File: config.mk
export PLATFORM = asap7
export DESIGN_NAME = led_mode_mux
export DESIGN_NICKNAME = d
export VERILOG_FILES = /design/src/rtl/led_mode_mux.sv
export SDC_FILE = /design/constraint.sdc
export NUM_CORES = 1
export LEC_CHECK = 0
export ABC_AREA = 1
export BUFFER_PORTS_ARGS = -buffer_cell BUFx3_ASAP7_75t_R
export CAP_MARGIN = 10
export CORE_ASPECT_RATIO = 1.75
export CORE_MARGIN = 1.5
export CORE_UTILIZATION = 45
export CORNER = BC
export CTS_BUF_LIST = BUFx16f_ASAP7_75t_R
export CTS_CLUSTER_SIZE = 25
export DETAILED_ROUTE_END_ITERATION = 16
export PLACE_DENSITY = 0.78
export SLEW_MARGIN = 25
export SYNTH_ARGS = -nofsm -noshare
export SYNTH_HDL_FRONTEND = slang
export SYNTH_SLANG_ARGS = --single-unit
File: constraint.sdc
# times in ps, capacitances in fF
create_clock -name clk -period 502 [get_ports clk]
set_clock_uncertainty 5 [all_clocks]
set_input_delay 25.1 -clock clk [delete_from_list [all_inputs] [get_ports clk]]
set_output_delay 25.1 -clock clk [all_outputs]
set_load 2 [all_outputs]
File: src/rtl/led_mode_mux.sv
// LED pattern selector: picks one of NUM_MODES LED patterns by mode_select and
// drives the pins with the configured polarity. A mode change blanks the LEDs
// for BLANK_CYCLES clocks before the new pattern is shown.
module led_mode_mux #(
  parameter int LED_W        = 8,
  parameter int NUM_MODES    = 4,
  parameter int SEL_W        = 4,
  parameter int BLANK_CYCLES = 16,
  parameter int ACTIVE_LOW   = 1
) (
  input  logic                       clk,
  input  logic                       rst_n,
  input  logic [SEL_W-1:0]           mode_select,
  input  logic [NUM_MODES*LED_W-1:0] mode_signals,
  output logic [LED_W-1:0]           led_n,
  output logic                       busy,
  output logic                       mode_changed,
  output logic [SEL_W-1:0]           active_mode
);

  localparam int CNT_W = (BLANK_CYCLES < 1) ? 1 : $clog2(BLANK_CYCLES + 1);
  localparam logic [CNT_W-1:0] CNT_LAST =
    CNT_W'((BLANK_CYCLES > 0) ? (BLANK_CYCLES - 1) : 0);
  localparam logic [LED_W-1:0] LED_OFF = (ACTIVE_LOW != 0) ? '1 : '0;

  typedef enum logic {
    ST_RUN   = 1'b0,
    ST_BLANK = 1'b1
  } state_t;

  state_t             r_state,   w_state_nxt;
  logic [SEL_W-1:0]   r_target,  w_target_nxt;
  logic [CNT_W-1:0]   r_cnt,     w_cnt_nxt;
  logic [SEL_W-1:0]   r_active,  w_active_nxt;
  logic [LED_W-1:0]   r_led,     w_led_nxt;
  logic               r_changed, w_changed_nxt;
  logic [LED_W-1:0]   w_pattern;

  // Pattern for a mode; modes outside 0..NUM_MODES-1 have an all-zero pattern.
  function automatic logic [LED_W-1:0] pattern_of(
    input logic [SEL_W-1:0]           sel,
    input logic [NUM_MODES*LED_W-1:0] sigs
  );
    logic [LED_W-1:0] p;
    p = '0;
    for (int m = 0; m < NUM_MODES; m++) begin
      if (sel == SEL_W'(m)) p = sigs[m*LED_W +: LED_W];
    end
    return p;
  endfunction

  // Converts an active-high pattern into the pin drive level.
  function automatic logic [LED_W-1:0] drive_on(input logic [LED_W-1:0] p);
    return (ACTIVE_LOW != 0) ? ~p : p;
  endfunction

  assign w_pattern = pattern_of(r_active, mode_signals);

  // State and output registers; reset discards any pending switch.
  always_ff @(posedge clk or negedge rst_n) begin
    if (!rst_n) begin
      r_state   <= ST_RUN;
      r_target  <= '0;
      r_cnt     <= '0;
      r_active  <= '0;
      r_led     <= LED_OFF;
      r_changed <= 1'b0;
    end else begin
      r_state   <= w_state_nxt;
      r_target  <= w_target_nxt;
      r_cnt     <= w_cnt_nxt;
      r_active  <= w_active_nxt;
      r_led     <= w_led_nxt;
      r_changed <= w_changed_nxt;
    end
  end

  // Next-state logic: detect mode changes, run the blanking count, commit the mode.
  always_comb begin
    w_state_nxt   = r_state;
    w_target_nxt  = r_target;
    w_cnt_nxt     = r_cnt;
    w_active_nxt  = r_active;
    w_led_nxt     = LED_OFF;
    w_changed_nxt = 1'b0;
    case (r_state)
      ST_RUN: begin
        if (mode_select == r_active) begin
          w_led_nxt = drive_on(w_pattern);
        end else if (BLANK_CYCLES > 0) begin
          w_target_nxt = mode_select;
          w_cnt_nxt    = '0;
          w_state_nxt  = ST_BLANK;
        end else begin
          // No blanking: commit immediately, one OFF cycle while the pulse fires.
          w_active_nxt  = mode_select;
          w_changed_nxt = 1'b1;
        end
      end
      ST_BLANK: begin
        if (mode_select != r_target) begin
          // Request moved during blanking: restart the full blank toward it.
          w_target_nxt = mode_select;
          w_cnt_nxt    = '0;
        end else if (r_cnt == CNT_LAST) begin
          w_active_nxt  = r_target;
          w_state_nxt   = ST_RUN;
          w_changed_nxt = 1'b1;
        end else begin
          w_cnt_nxt = r_cnt + CNT_W'(1);
        end
      end
      default: begin
        w_state_nxt = ST_RUN;
      end
    endcase
  end

  assign led_n        = r_led;
  assign busy         = (r_state == ST_BLANK);
  assign mode_changed = r_changed;
  assign active_mode  = r_active;

endmodule

=== Word-level counts from Yosys, hierarchy flattened ===
Cells that the tools add are included.
Widths: inputs -> output; s select.

* Add/subtract/negate cells: 1
* Equal/unequal tests: 9
* Muxes and demuxes: 20
* Bitwise gates (word level): 3
* Reductions and logical operators: 4

{| class="wikitable"
|+ Operators with widths
! cell !! count
|-
| $mux 8 || 6
|-
| $mux 5 || 3
|-
| $pmux 5 s2 || 1
|-
| $eq 4x2->1 const B || 2
|-
| $mux 4 || 2
|-
| $not 8->8 || 1
|-
| $pmux 4 s2 || 1
|-
| $mux 1 || 6
|-
| $add 5x1->5 const B || 1
|-
| $eq 5x4->1 const B || 1
|-
| $eq 4x1->1 const B || 1
|-
| $eq 4x4->1 || 1
|-
| $logic_not 4->1 || 1
|-
| $ne 4x4->1 || 1
|-
| $reduce_and 2->1 || 2
|-
| $ne 3x3->1 const B || 1
|-
| $reduce_and 3->1 || 1
|-
| $ne 2x1->1 const B || 1
|-
| $ne 2x2->1 const B || 1
|-
| $not 1->1 || 2
|-
| $pmux 1 s2 || 1
|}

* Register bits: 23
* Input bits: 38
* Output and inout bits: 14
* Logic and storage cells: 43

=== Longest topological paths before layout ===
Gate-level depths: netlist (run 1).

* Word-level depth: 8
* Depth in mapped cells: 8
* Gate-level depth less buffers: 7

=== Worst setup path after synthesis (run 1) ===
No wires, ideal clock.

* Path kind: reg-to-reg
* From: register r_active[1] (netlist: active_mode[1])
* To: register r_led[0] (netlist: led_n[0])
* Library setup time: 15.4 ps
* Arrival time: 158.7 ps
* Data required time: 481.6 ps
* Slack: 322.9 ps
* Cell stages (with the launch flop): 7
* Buffers on the path: 1
* Clock period less this slack: 179.1 ps
* Cell sequence: DFFASRHQNx1 -> INVx4 -> AND3x1 -> BUFx6f -> NAND2x1 -> OA22x2 -> NAND3x1

* Cells in the longest elaborated chain, start to end: 8
* Elaborated cells on any way between the ends: 12
* Those cells by class: 4 x eq/ne; 6 x mux; 1 x bitwise; 1 x reduce/logical

{| class="wikitable"
|+ RTL lines
! element !! RTL line !! source
|-
| start, declared || 34 || <nowiki>logic [SEL_W-1:0] r_active, w_active_nxt;</nowiki>
|-
| start signal, assigned || 72 || <nowiki>r_active <= w_active_nxt;</nowiki>
|-
| $logic_not 4->1 || 47 || <nowiki>if (sel == SEL_W'(m)) p = sigs[m*LED_W +: LED_W];</nowiki>
|-
| $mux 8 (4 in series) || 47 ||
|-
| $not 8->8 || 54 || <nowiki>return (ACTIVE_LOW != 0) ? ~p : p;</nowiki>
|-
| $mux 8 * || 88 || <nowiki>if (mode_select == r_active) begin</nowiki>
|-
| $mux 8 * || 86 || <nowiki>case (r_state)</nowiki>
|-
| named net w_led_nxt[0] || 35 || <nowiki>logic [LED_W-1:0] r_led, w_led_nxt;</nowiki>
|-
| end signal, assigned || 73 || <nowiki>r_led <= w_led_nxt;</nowiki>
|-
| end, declared || 35 ||
|}

The timed path passes the listed nets; every way through them passes the cells marked *.
A chain may end at the register's enable or synchronous reset.

=== Worst setup path after layout (run 1) ===
* From: register r_active[1] (netlist: active_mode[1])
* To: register r_led[2] (netlist: led_n[2])

Same word-level chain as after synthesis.

==> results of run 1 <==
flip-flops by register name (all words and copies together), names as in the netlist:
| name | flops |
|---|---|
| active_mode | 4 |
| busy | 1 |
| mode_changed | 1 |
| r_cnt | 5 |
| r_target | 4 |
| led_n | 8 |
layer usage:
metal	share of wire, %	GRT usage, %	vias up
M1	-	-	656
M2	30	10.5	858
M5	5.0	2.46	0
M3	53	11.2	80
M6	0	0	0
M7	0	0	-
M4	12	1.69	23
worst paths after layout:
kind	depth (start not counted)	startpoint	end
max in group asynchronous	2	rst_n	led_n[0]
worst min-delay path	3	mode_signals[23]	led_n[7]
worst max register to register	5	active_mode[1]	led_n[2]
min in group asynchronous	2	rst_n	r_cnt[2]
worst max-delay path	5	active_mode[1]	led_n[2]
worst min register to register	1	active_mode[0]	active_mode[0]
power breakdown:
group	switching (uW)	leakage, uW	internal (uW)	total, uW
Sequential	2.85	0.00276	55.3	58.1
Combinational	15.9	0.0152	15.3	31.2
Clock	26.3	0.000995	55.0	81.3
Total	45.0	0.0190	126	171
cell type report:
cell class | instances | area, um^2 | area share [%]
multi-input combinational | 113 | 13.0 | 41.4
sequential | 23 | 8.72 | 27.7
timing repair buffer | 52 | 4.53 | 14.4
tap | 70 | 2.04 | 6.48
inverter | 26 | 1.18 | 3.75
tie | 23 | 1.01 | 3.19
clock buffer | 3 | 0.962 | 3.05
clock inverter | 1 | 0.0437 | 0.139
through the flow:
stage | hold slack (ps) | instances | setup WS [ps] | instance area, um^2
3_3_place_gp | 27.1 | 306 | 292 | 30.4
4_1_cts | 6.55 | 311 | 289 | 31.5
5_1_grt | 6.09 | 311 | 281 | 31.5
3_5_place_dp | 27.1 | 306 | 289 | 30.4
2_1_floorplan | -5.69 | 193 | 323 | 25.0
6_report | 7.19 | 311 | 289 | 31.5
worst min-delay path, cell delays in order:
cell     delay (ps)
BUFx3             9
OA22x2           12
NAND3x1           5
cell usage in the layout (no fill, tap or decap), drive strengths merged:
master	n
BUF	55
NAND2	38
INV	27
DFFASRHQN	23
TIEHI	23
NOR2	11
NAND3	11
OAI21	10
AOI21	9
XOR2	7
OA22	6
AND3	5
AO21	4
OA21	3
AND2	2
AOI22	2
OR4	2
NOR3	2
OAI22	1
cell families after synthesis:
| group | Yosys count |
|---|---|
| AND/OR/NAND/NOR | 71 |
| buffers and inverters | 34 |
| XOR/XNOR | 7 |
| other | 1 |
| flip-flops | 23 |
| AO/OA/AOI/OAI | 35 |
timing repair:
| action | in CTS | in global routing |
|---|---|---|
| hold buffers | 1 | 0 |
| endpoints found under the hold margin | 15 | 0 |
| setup endpoints to repair | 0 | 0 |
| gates resized for setup | 0 | 0 |
==> flow_metrics.tcl, run 1 <==
set metrics [dict create \
    numPortBuffers 51 \
    ys_warn_count 1 \
    wl_m4_um 57 \
    path_cells "INVx4 -> AND3x1 -> NAND2x1 -> OA22x2 -> NAND3x1" \
    vias 1617 \
    synthArstFlopShare_pct 100 \
    drc 0 \
    status "complete, no violations" \
    start_util_pct 46.3 \
    slew_headroom_pct 77.0 \
    routed_wl_um 460 \
    synth_area_per_cell_um2 0.141 \
    routedWlPerCell_um 1.48 \
    wl_m2_um 137 \
    synthFlopType "DFFASRHQNx1" \
    first_global_vias 1550 \
    yosysMostFrequentCell "NAND2x1" \
    cp-end-kind "register" \
    rsz0062_at_grt "no" \
    yosys_register_bits 23 \
    grt_max_degree 24 \
    clk_pin_slew_ps 9 \
    synth_commonest_cells "NAND2x1 (38), INVx1 (25), DFFASRHQNx1 (23), OAI21x1 (10)" \
    area_growth_syn_to_layout_pct 30.9 \
    arrival_ps 221 \
    cts_setup_buffers 0 \
    synth_area_um2 24.1 \
    hp-class "in2reg" \
    p_per_area_nw_per_um2 5410 \
    numClockSinks 23 \
    viasPerCell 5.20 \
    setup_viol 0 \
    synth.distinct_cells 28 \
    root_buffer "BUFx16f" \
    fin_util_pct 60.6 \
    cp-start-kind "register" \
    drtIter0Drc 16 \
    cp_slowest_cell "DFFASRHQNx1" \
    ant_nets 0 \
    cp_max_fo 9 \
    cts_tree "built" \
    pin_count 52 \
    crit_family "simple AND/OR/NAND/NOR gates" \
    power_uw 171 \
    num_antenna_cells 0 \
    synth_area_leader_cell "DFFASRHQNx1" \
    synthXorXnorAreaFrac_pct 4.72 \
    clk_latency_ps 29 \
    globalRouteTotalUtil_pct 5.34 \
    drv_cap 0 \
    finalCritPeriodShare_pct 42.3 \
    maxSlewViolCount 0 \
    syn_inst 171 \
    dpl.hpwl_um 386 \
    yosysTopAreaCellShare_pct 36.2 \
    dr_wl_m3_um 242 \
    synthAdderAreaFrac_pct 0 \
    place_congestion 0.502 \
    fill_cells 282 \
    worstSetupPathType "reg2reg" \
    synth_comb_area_leader "simple AND/OR/NAND/NOR gates" \
    synth_area_leaders "DFFASRHQNx1 (36%), NAND2x1 (14%), NAND3x1 (6.0%)" \
    critPathBufInv 1 \
    die_x_um 8.53 \
    irDropWorstVdd_v 0.00427 \
    layout.nets 280 \
    synthSimpleGateAreaFrac_pct 32.0 \
    rows 35 \
    core_um2 52.1 \
    grt_pass1_wl_um 722 \
    finalCriticalPeriod_ps 213 \
    max_stage_delay_ps 62 \
    htreeDepth 1 \
    tightest_slew_ps 73.7 \
    fp.dieH_um 12.7 \
    dieArea_um2 108 \
    grt_overflow 0 \
    ff2ff_setup_slack_ps 289 \
    cts_buffers 3 \
    dr.pass1.iters 3 \
    seq_area_frac_synth_pct 36.2 \
    drive_above_1_share_pct 32.8 \
    fmax_mhz 4710 \
    power.leakage_uw 0.0190 \
    cp.required_ps 510 \
    cts_max_path_buffers 2 \
    synth_compound_area_share_pct 17.4 \
    fin_setup_tns_ps 0 \
    report.final.hold_viol_count 0 \
]
Power figures use the tool's default switching activity.
==> run 2: changes to the inputs <==
--- a/config.mk
+++ b/config.mk
@@ -5,7 +5,7 @@
 export SDC_FILE = /design/constraint.sdc
 export NUM_CORES = 1
 export LEC_CHECK = 0
-export ABC_AREA = 1
+export ABC_AREA = 0
 export BUFFER_PORTS_ARGS = -buffer_cell BUFx3_ASAP7_75t_R
 export CAP_MARGIN = 10
 export CORE_ASPECT_RATIO = 1.75
@@ -15,7 +15,7 @@
 export CTS_BUF_LIST = BUFx16f_ASAP7_75t_R
 export CTS_CLUSTER_SIZE = 25
 export DETAILED_ROUTE_END_ITERATION = 16
-export PLACE_DENSITY = 0.78
+export PLACE_DENSITY = 0.82
 export SLEW_MARGIN = 25
 export SYNTH_ARGS = -nofsm -noshare
 export SYNTH_HDL_FRONTEND = slang
==> constraint.sdc (replaced) <==
# times in ps, capacitances in fF
create_clock -name clk -period 178 [get_ports clk]
set_clock_uncertainty 5 [all_clocks]
set_input_delay 8.9 -clock clk [delete_from_list [all_inputs] [get_ports clk]]
set_output_delay 8.9 -clock clk [all_outputs]
set_load 2 [all_outputs]
==> run 2 against run 1 <==
Effect of this change: core utilization rose by 7.6 points; routed wire length rose by 9.1%; largest power group unchanged; non-clock buffer count rose by 27; register-to-register slack got worse by 290 ps; maximum frequency rose by 22%; critical path type unchanged; via count rose by 5.3%; sequential cell count did not move; area after synthesis fell by 12%.
==> flow_metrics.tcl, run 2 <==
set metrics [dict create \
    die_x_um 8.20 \
    slew_headroom_pct 77.5 \
    viasPerCell 5.39 \
    hold_ws_ps 1.03 \
    combPwrFrac_pct 24.0 \
    drive_above_1_share_pct 46.8 \
    power.leakage_uw 0.0188 \
    place_congestion 0.511 \
    synth_area_leader_cell "DFFASRHQNx1" \
    fin_setup_tns_ps 0 \
    drv_cap 0 \
    cp_max_fo 7 \
    synth_area_per_cell_um2 0.141 \
    final-seq-area_um2 8.72 \
    maxSlewViolCount 0 \
    drtIter0Drc 53 \
    tightest_slew_ps 72.1 \
    routedWlPerCell_um 1.59 \
    rows 33 \
    grt_overflow 0 \
    grt_max_degree 16 \
    layout.nets 289 \
    pin_count 52 \
    multiInputGateArea_um2 11.2 \
    yosys_register_bits 23 \
    hp-class "in2reg" \
    cts_max_path_buffers 2 \
    layout_commonest_cell "BUFx3" \
    ant_nets 0 \
    syn_inst 151 \
    synthArstFlopShare_pct 100 \
    start_util_pct 46.1 \
    finalCriticalPeriod_ps 174 \
    placed_cell_area_um2 28.8 \
    cp-end-kind "register" \
    finalCritPeriodShare_pct 97.9 \
    synth_area_leaders "DFFASRHQNx1 (41%), OAI22x1 (5.5%), AO21x1 (5.3%)" \
    numPortBuffers 51 \
    dpl.hpwl_um 404 \
    synthFlopType "DFFASRHQNx1" \
    clock_power_share_pct 44.8 \
    yosysTopAreaCellShare_pct 40.9 \
    rsz0062_at_grt "yes" \
    report.final.hold_viol_count 0 \
    globalRouteTotalUtil_pct 6.32 \
    fill_cells 250 \
    finalNonFillerCells 316 \
    synth.distinct_cells 28 \
    htreeDepth 1 \
    first_global_vias 1685 \
    num_antenna_cells 0 \
    ff2ff_setup_slack_ps 4 \
    synth_area_um2 21.3 \
    status "complete, no violations" \
    dr.pass1.iters 2 \
    worstSetupPathType "reg2reg" \
    numClockSinks 23 \
    cts_tree "built" \
    synth_commonest_cells "DFFASRHQNx1 (23), INVx1 (21), AO21x1 (13), OR3x1 (13), NOR2x1 (11)" \
    root_buffer "BUFx16f" \
    grt_pass1_wl_um 808 \
    fp.dieH_um 12.1 \
    dieArea_um2 99.2 \
    power_frac_seq_pct 31.2 \
    final_cell_mix "BUFx3 (59), DFFASRHQNx1 (23), TIEHIx1 (23)" \
    p_sw_share_pct 25.2 \
    p_int_uw 381 \
    fmax_mhz 5740 \
    clk_latency_ps 29 \
    area_growth_syn_to_layout_pct 47.7 \
    routed_wl_um 502 \
    seq_area_frac_synth_pct 40.9 \
    arrival_ps 183 \
    clk_pin_slew_ps 10 \
    power_uw 510 \
    cp.required_ps 187 \
    cts_buffers 3 \
    fin_area_um2 31.5 \
    drc 0 \
    irDropWorstVdd_v 0.0102 \
    p_per_area_nw_per_um2 16200 \
    cp-start-kind "register" \
    yosysMostFrequentCell "DFFASRHQNx1" \
    p_sw_uw 129 \
    vias 1702 \
    largest_reg_flops 8 \
    core_um2 46.2 \
    placed_cells_incl_taps 292 \
    ys_warn_count 1 \
    setup_viol 0 \
]
## run 2: cell count changes in the layout (fill, tap and decap cells not counted), moves of 6 or more
cell and change:
NAND2x1 -32, BUFx2 +18, OR3x1 +12, AO21x1 +10, NAND3x1 -9, BUFx3 +8
OAI21x1 -8, OAI22x1 +7, AND2x2 +6, OA22x2 -6
## run 2: cells by family (layout without fill, tap and decap cells)
| group | count (synthesis) | after routing | share of synthesized area, % |
|---|---|---|---|
| AND/OR/NAND/NOR | 53 | 53 | 24.5 |
| AO/OA/AOI/OAI | 36 | 36 | 19.2 |
| buffers and inverters | 27 | 104 | 6.78 |
| flip-flops | 23 | 23 | 40.9 |
| XOR/XNOR | 11 | 11 | 8.35 |
| other | 1 | 23 | 0.205 |
## run 2: layout make-up
| type | instances | share of cell area [%] |
|---|---|---|
| clock buffers | 3 | 3.06 |
| clock inverters | 1 | 0.185 |
| inverters | 21 | 2.92 |
| multi-input cells | 100 | 35.5 |
| flip-flops and latches | 23 | 27.7 |
| well taps | 66 | 6.12 |
| tie cells | 23 | 3.20 |
| repair buffers | 79 | 21.3 |
## run 2: metal layers
layer | wire [um] | share of wire (%) | up-vias | global-route usage, %
M4 | 33 | 6.6 | 34 | 1.73
M7 | 0 | 0 | - | 0
M1 | - | - | 675 | -
M5 | 39 | 7.8 | 0 | 3.33
M6 | 0 | 0 | 0 | 0
M2 | 153 | 30 | 886 | 11.5
M3 | 276 | 55 | 107 | 14.0
## run 2: power groups by stage
stage          clock [uW]  sequential (uW)  combinational [uW]
6_report              228              159                 123
5_1_grt               237              159                 128
4_1_cts               230              160                 119
3_5_place_dp            0              162                 111
3_3_place_gp            0              162                 110
2_1_floorplan           0              168                59.1
## run 2: per-stage QoR
stage	worst slack (ps)	util, %
after global routing	-0.665	68.1
after global placement	5.04	62.4
after floorplan	0.238	-
final	3.78	68.1
after detailed placement	1.05	62.4
after CTS	0.158	67.1
## run 2: worst max-delay path, stage by stage (launching register included)
cell         delay (ps)
DFFASRHQNx1          49
XNOR2x2              28
OR5x2                47
AO21x1               22
OAI21x1               7
## run 2: repair_timing
| action | in CTS | in global routing |
|---|---|---|
| resized for setup | 0 | 3 |
| setup buffers | 0 | 1 |
| setup endpoints to repair | 0 | 16 |
| endpoints found under the hold margin | 34 | 3 |
| hold buffers | 16 | 3 |
## run 2: path summary, 6_finish.rpt
path	from	endpoint	depth (start not counted)
worst max-delay path	r_target[1]	r_cnt[2]	4
worst min-delay path	mode_signals[28]	led_n[4]	3
worst max register to register	r_target[1]	r_cnt[2]	4
worst min register to register	r_cnt[3]	r_cnt[3]	1
max in group asynchronous	rst_n	active_mode[1]	5
min in group asynchronous	rst_n	led_n[5]	4
==> run 3: changes to the inputs <==
--- a/config.mk
+++ b/config.mk
@@ -16,6 +16,7 @@
 export CTS_CLUSTER_SIZE = 25
 export DETAILED_ROUTE_END_ITERATION = 16
 export PLACE_DENSITY = 0.82
+export REMOVE_ABC_BUFFERS = 1
 export SLEW_MARGIN = 25
 export SYNTH_ARGS = -nofsm -noshare
 export SYNTH_HDL_FRONTEND = slang
==> run 3 against run 2 <==
Effect of this change: the run now ends with negative setup slack unresolved; combinational power is essentially flat; critical path type unchanged; clock power barely moved; total power up 0.13%; core utilization decreased by 0.54 points; routed wire length decreased by 1.2%; critical path depth stayed put; first-iteration DRC count is 43% lower; critical endpoint is now r_cnt[1]; clock-buffer cell count unchanged; design area down 0.79%; sequential cell count is the same; highest routed layer unchanged.
==> flow_metrics.tcl, run 3 (same netlist as run 2, synthesis figures left out) <==
set metrics [dict create \
    status "finished, violations left" \
    violations "negative setup slack" \
    worstSetupPathType "reg2reg" \
    cts_tree "built" \
    vias 1668 \
    irDropWorstVdd_v 0.0176 \
    wl_m4_um 34 \
    place_congestion 0.553 \
    grt_overflow 0 \
    rows 33 \
    largest_reg_flops 8 \
    grt_pass1_wl_um 782 \
    clk_pin_slew_ps 9 \
    cts_buffers 3 \
    die_x_um 8.20 \
    drtIter0Drc 30 \
    p_per_area_nw_per_um2 16400 \
    arrival_ps 187 \
    tightest_slew_ps 71.9 \
    pin_count 52 \
    hp-class "in2reg" \
    root_buffer "BUFx16f" \
    num_antenna_cells 0 \
    numPortBuffers 51 \
    slew_headroom_pct 77.5 \
    cp.required_ps 187 \
    numClockSinks 23 \
    htreeDepth 1 \
    drive_above_1_share_pct 45.7 \
    layout_commonest_cell "BUFx3" \
    dieArea_um2 99.2 \
    cp-end-kind "register" \
    fin_util_pct 67.6 \
    area_growth_syn_to_layout_pct 46.5 \
    maxSlewViolCount 0 \
    wl_m2_um 152 \
    finalNonFillerCells 313 \
    dr_wl_m3_um 256 \
    highest_layer "M5" \
    globalRouteTotalUtil_pct 6.07 \
    routed_wl_um 496 \
    cts_max_path_buffers 2 \
    grt_max_degree 16 \
    first_global_vias 1702 \
    finalCriticalPeriod_ps 178 \
    fin_setup_tns_ps -0.138 \
    drc 0 \
    viasPerCell 5.33 \
    core_um2 46.2 \
    hold_ws_ps 0.840 \
    report.final.hold_viol_count 0 \
    setup_ws_ps -0.138 \
    cp_max_fo 9 \
    start_util_pct 46.1 \
    routedWlPerCell_um 1.58 \
    layout.nets 286 \
    finalCritPeriodShare_pct 100 \
    fill_cells 243 \
    placed_cells_incl_taps 291 \
    drv_cap 0 \
    power_uw 511 \
    fp.dieH_um 12.1 \
    ff2ff_setup_slack_ps -0.1 \
    final_cell_mix "BUFx3 (58), DFFASRHQNx1 (23), TIEHIx1 (23)" \
    cp-start-kind "register" \
    fmax_mhz 5610 \
    clk_latency_ps 29 \
    setup_viol 1 \
    dr.pass1.iters 2 \
    ant_nets 0 \
    dpl.hpwl_um 391 \
    power.leakage_uw 0.0186 \
]
-- run 3: power by group --
group,leakage [uW],switching (uW),internal [uW],total (uW)
registers,0.00268,5.65,154,160
logic,0.0149,51.0,69.3,120
clock network,0.00101,75.0,156,231
-- run 3: worst max-delay path, cell delays in order, from the launching register on --
cell	delay, ps
DFFASRHQNx1	54
XOR2x1	21
AND5x2	44
AOI22x1	22
OAI22x1	13
-- run 3: through the flow --
step | instance area, um^2 | worst slack [ps]
after CTS | 31.1 | 1.85
after floorplan | 21.7 | -17.7
final | 31.2 | -0.138
after detailed placement | 28.8 | -3.04
after global routing | 31.2 | -1.95
after global placement | 28.8 | -0.534
-- run 3: layout make-up --
class	instances	area (um^2)	share of cell area, %
sequential	23	8.72	27.9
inverter	21	0.919	2.94
clock buffer	3	0.962	3.08
multi-input combinational	100	11.2	35.8
clock inverter	1	0.0583	0.187
timing repair buffer	76	6.46	20.7
tie	23	1.01	3.22
tap	66	1.92	6.17
-- run 3: metal layers --
| metal | GRT usage, % | vias up |
|---|---|---|
| M5 | 4.33 | 0 |
| M1 | - | 670 |
| M2 | 11.0 | 859 |
| M4 | 1.44 | 34 |
| M6 | 0 | 0 |
| M3 | 12.8 | 105 |
| M7 | 0 | - |
-- run 3: final timing paths --
kind	cells after the start	to	start
min in group asynchronous	4	led_n[5]	rst_n
worst max-delay path	4	r_cnt[1]	active_mode[3]
worst max register to register	4	r_cnt[1]	active_mode[3]
worst min register to register	1	r_cnt[3]	r_cnt[3]
worst min-delay path	3	led_n[1]	mode_signals[25]
max in group asynchronous	5	active_mode[1]	rst_n
-- run 3: timing repair --
action | in CTS | in global routing
setup buffers | 0 | 1
pin swaps | 1 | 0
gates resized for setup | 1 | 1
hold buffers | 17 | 0
endpoints found under the setup margin | 3 | 3
hold endpoints to repair | 34 | 0
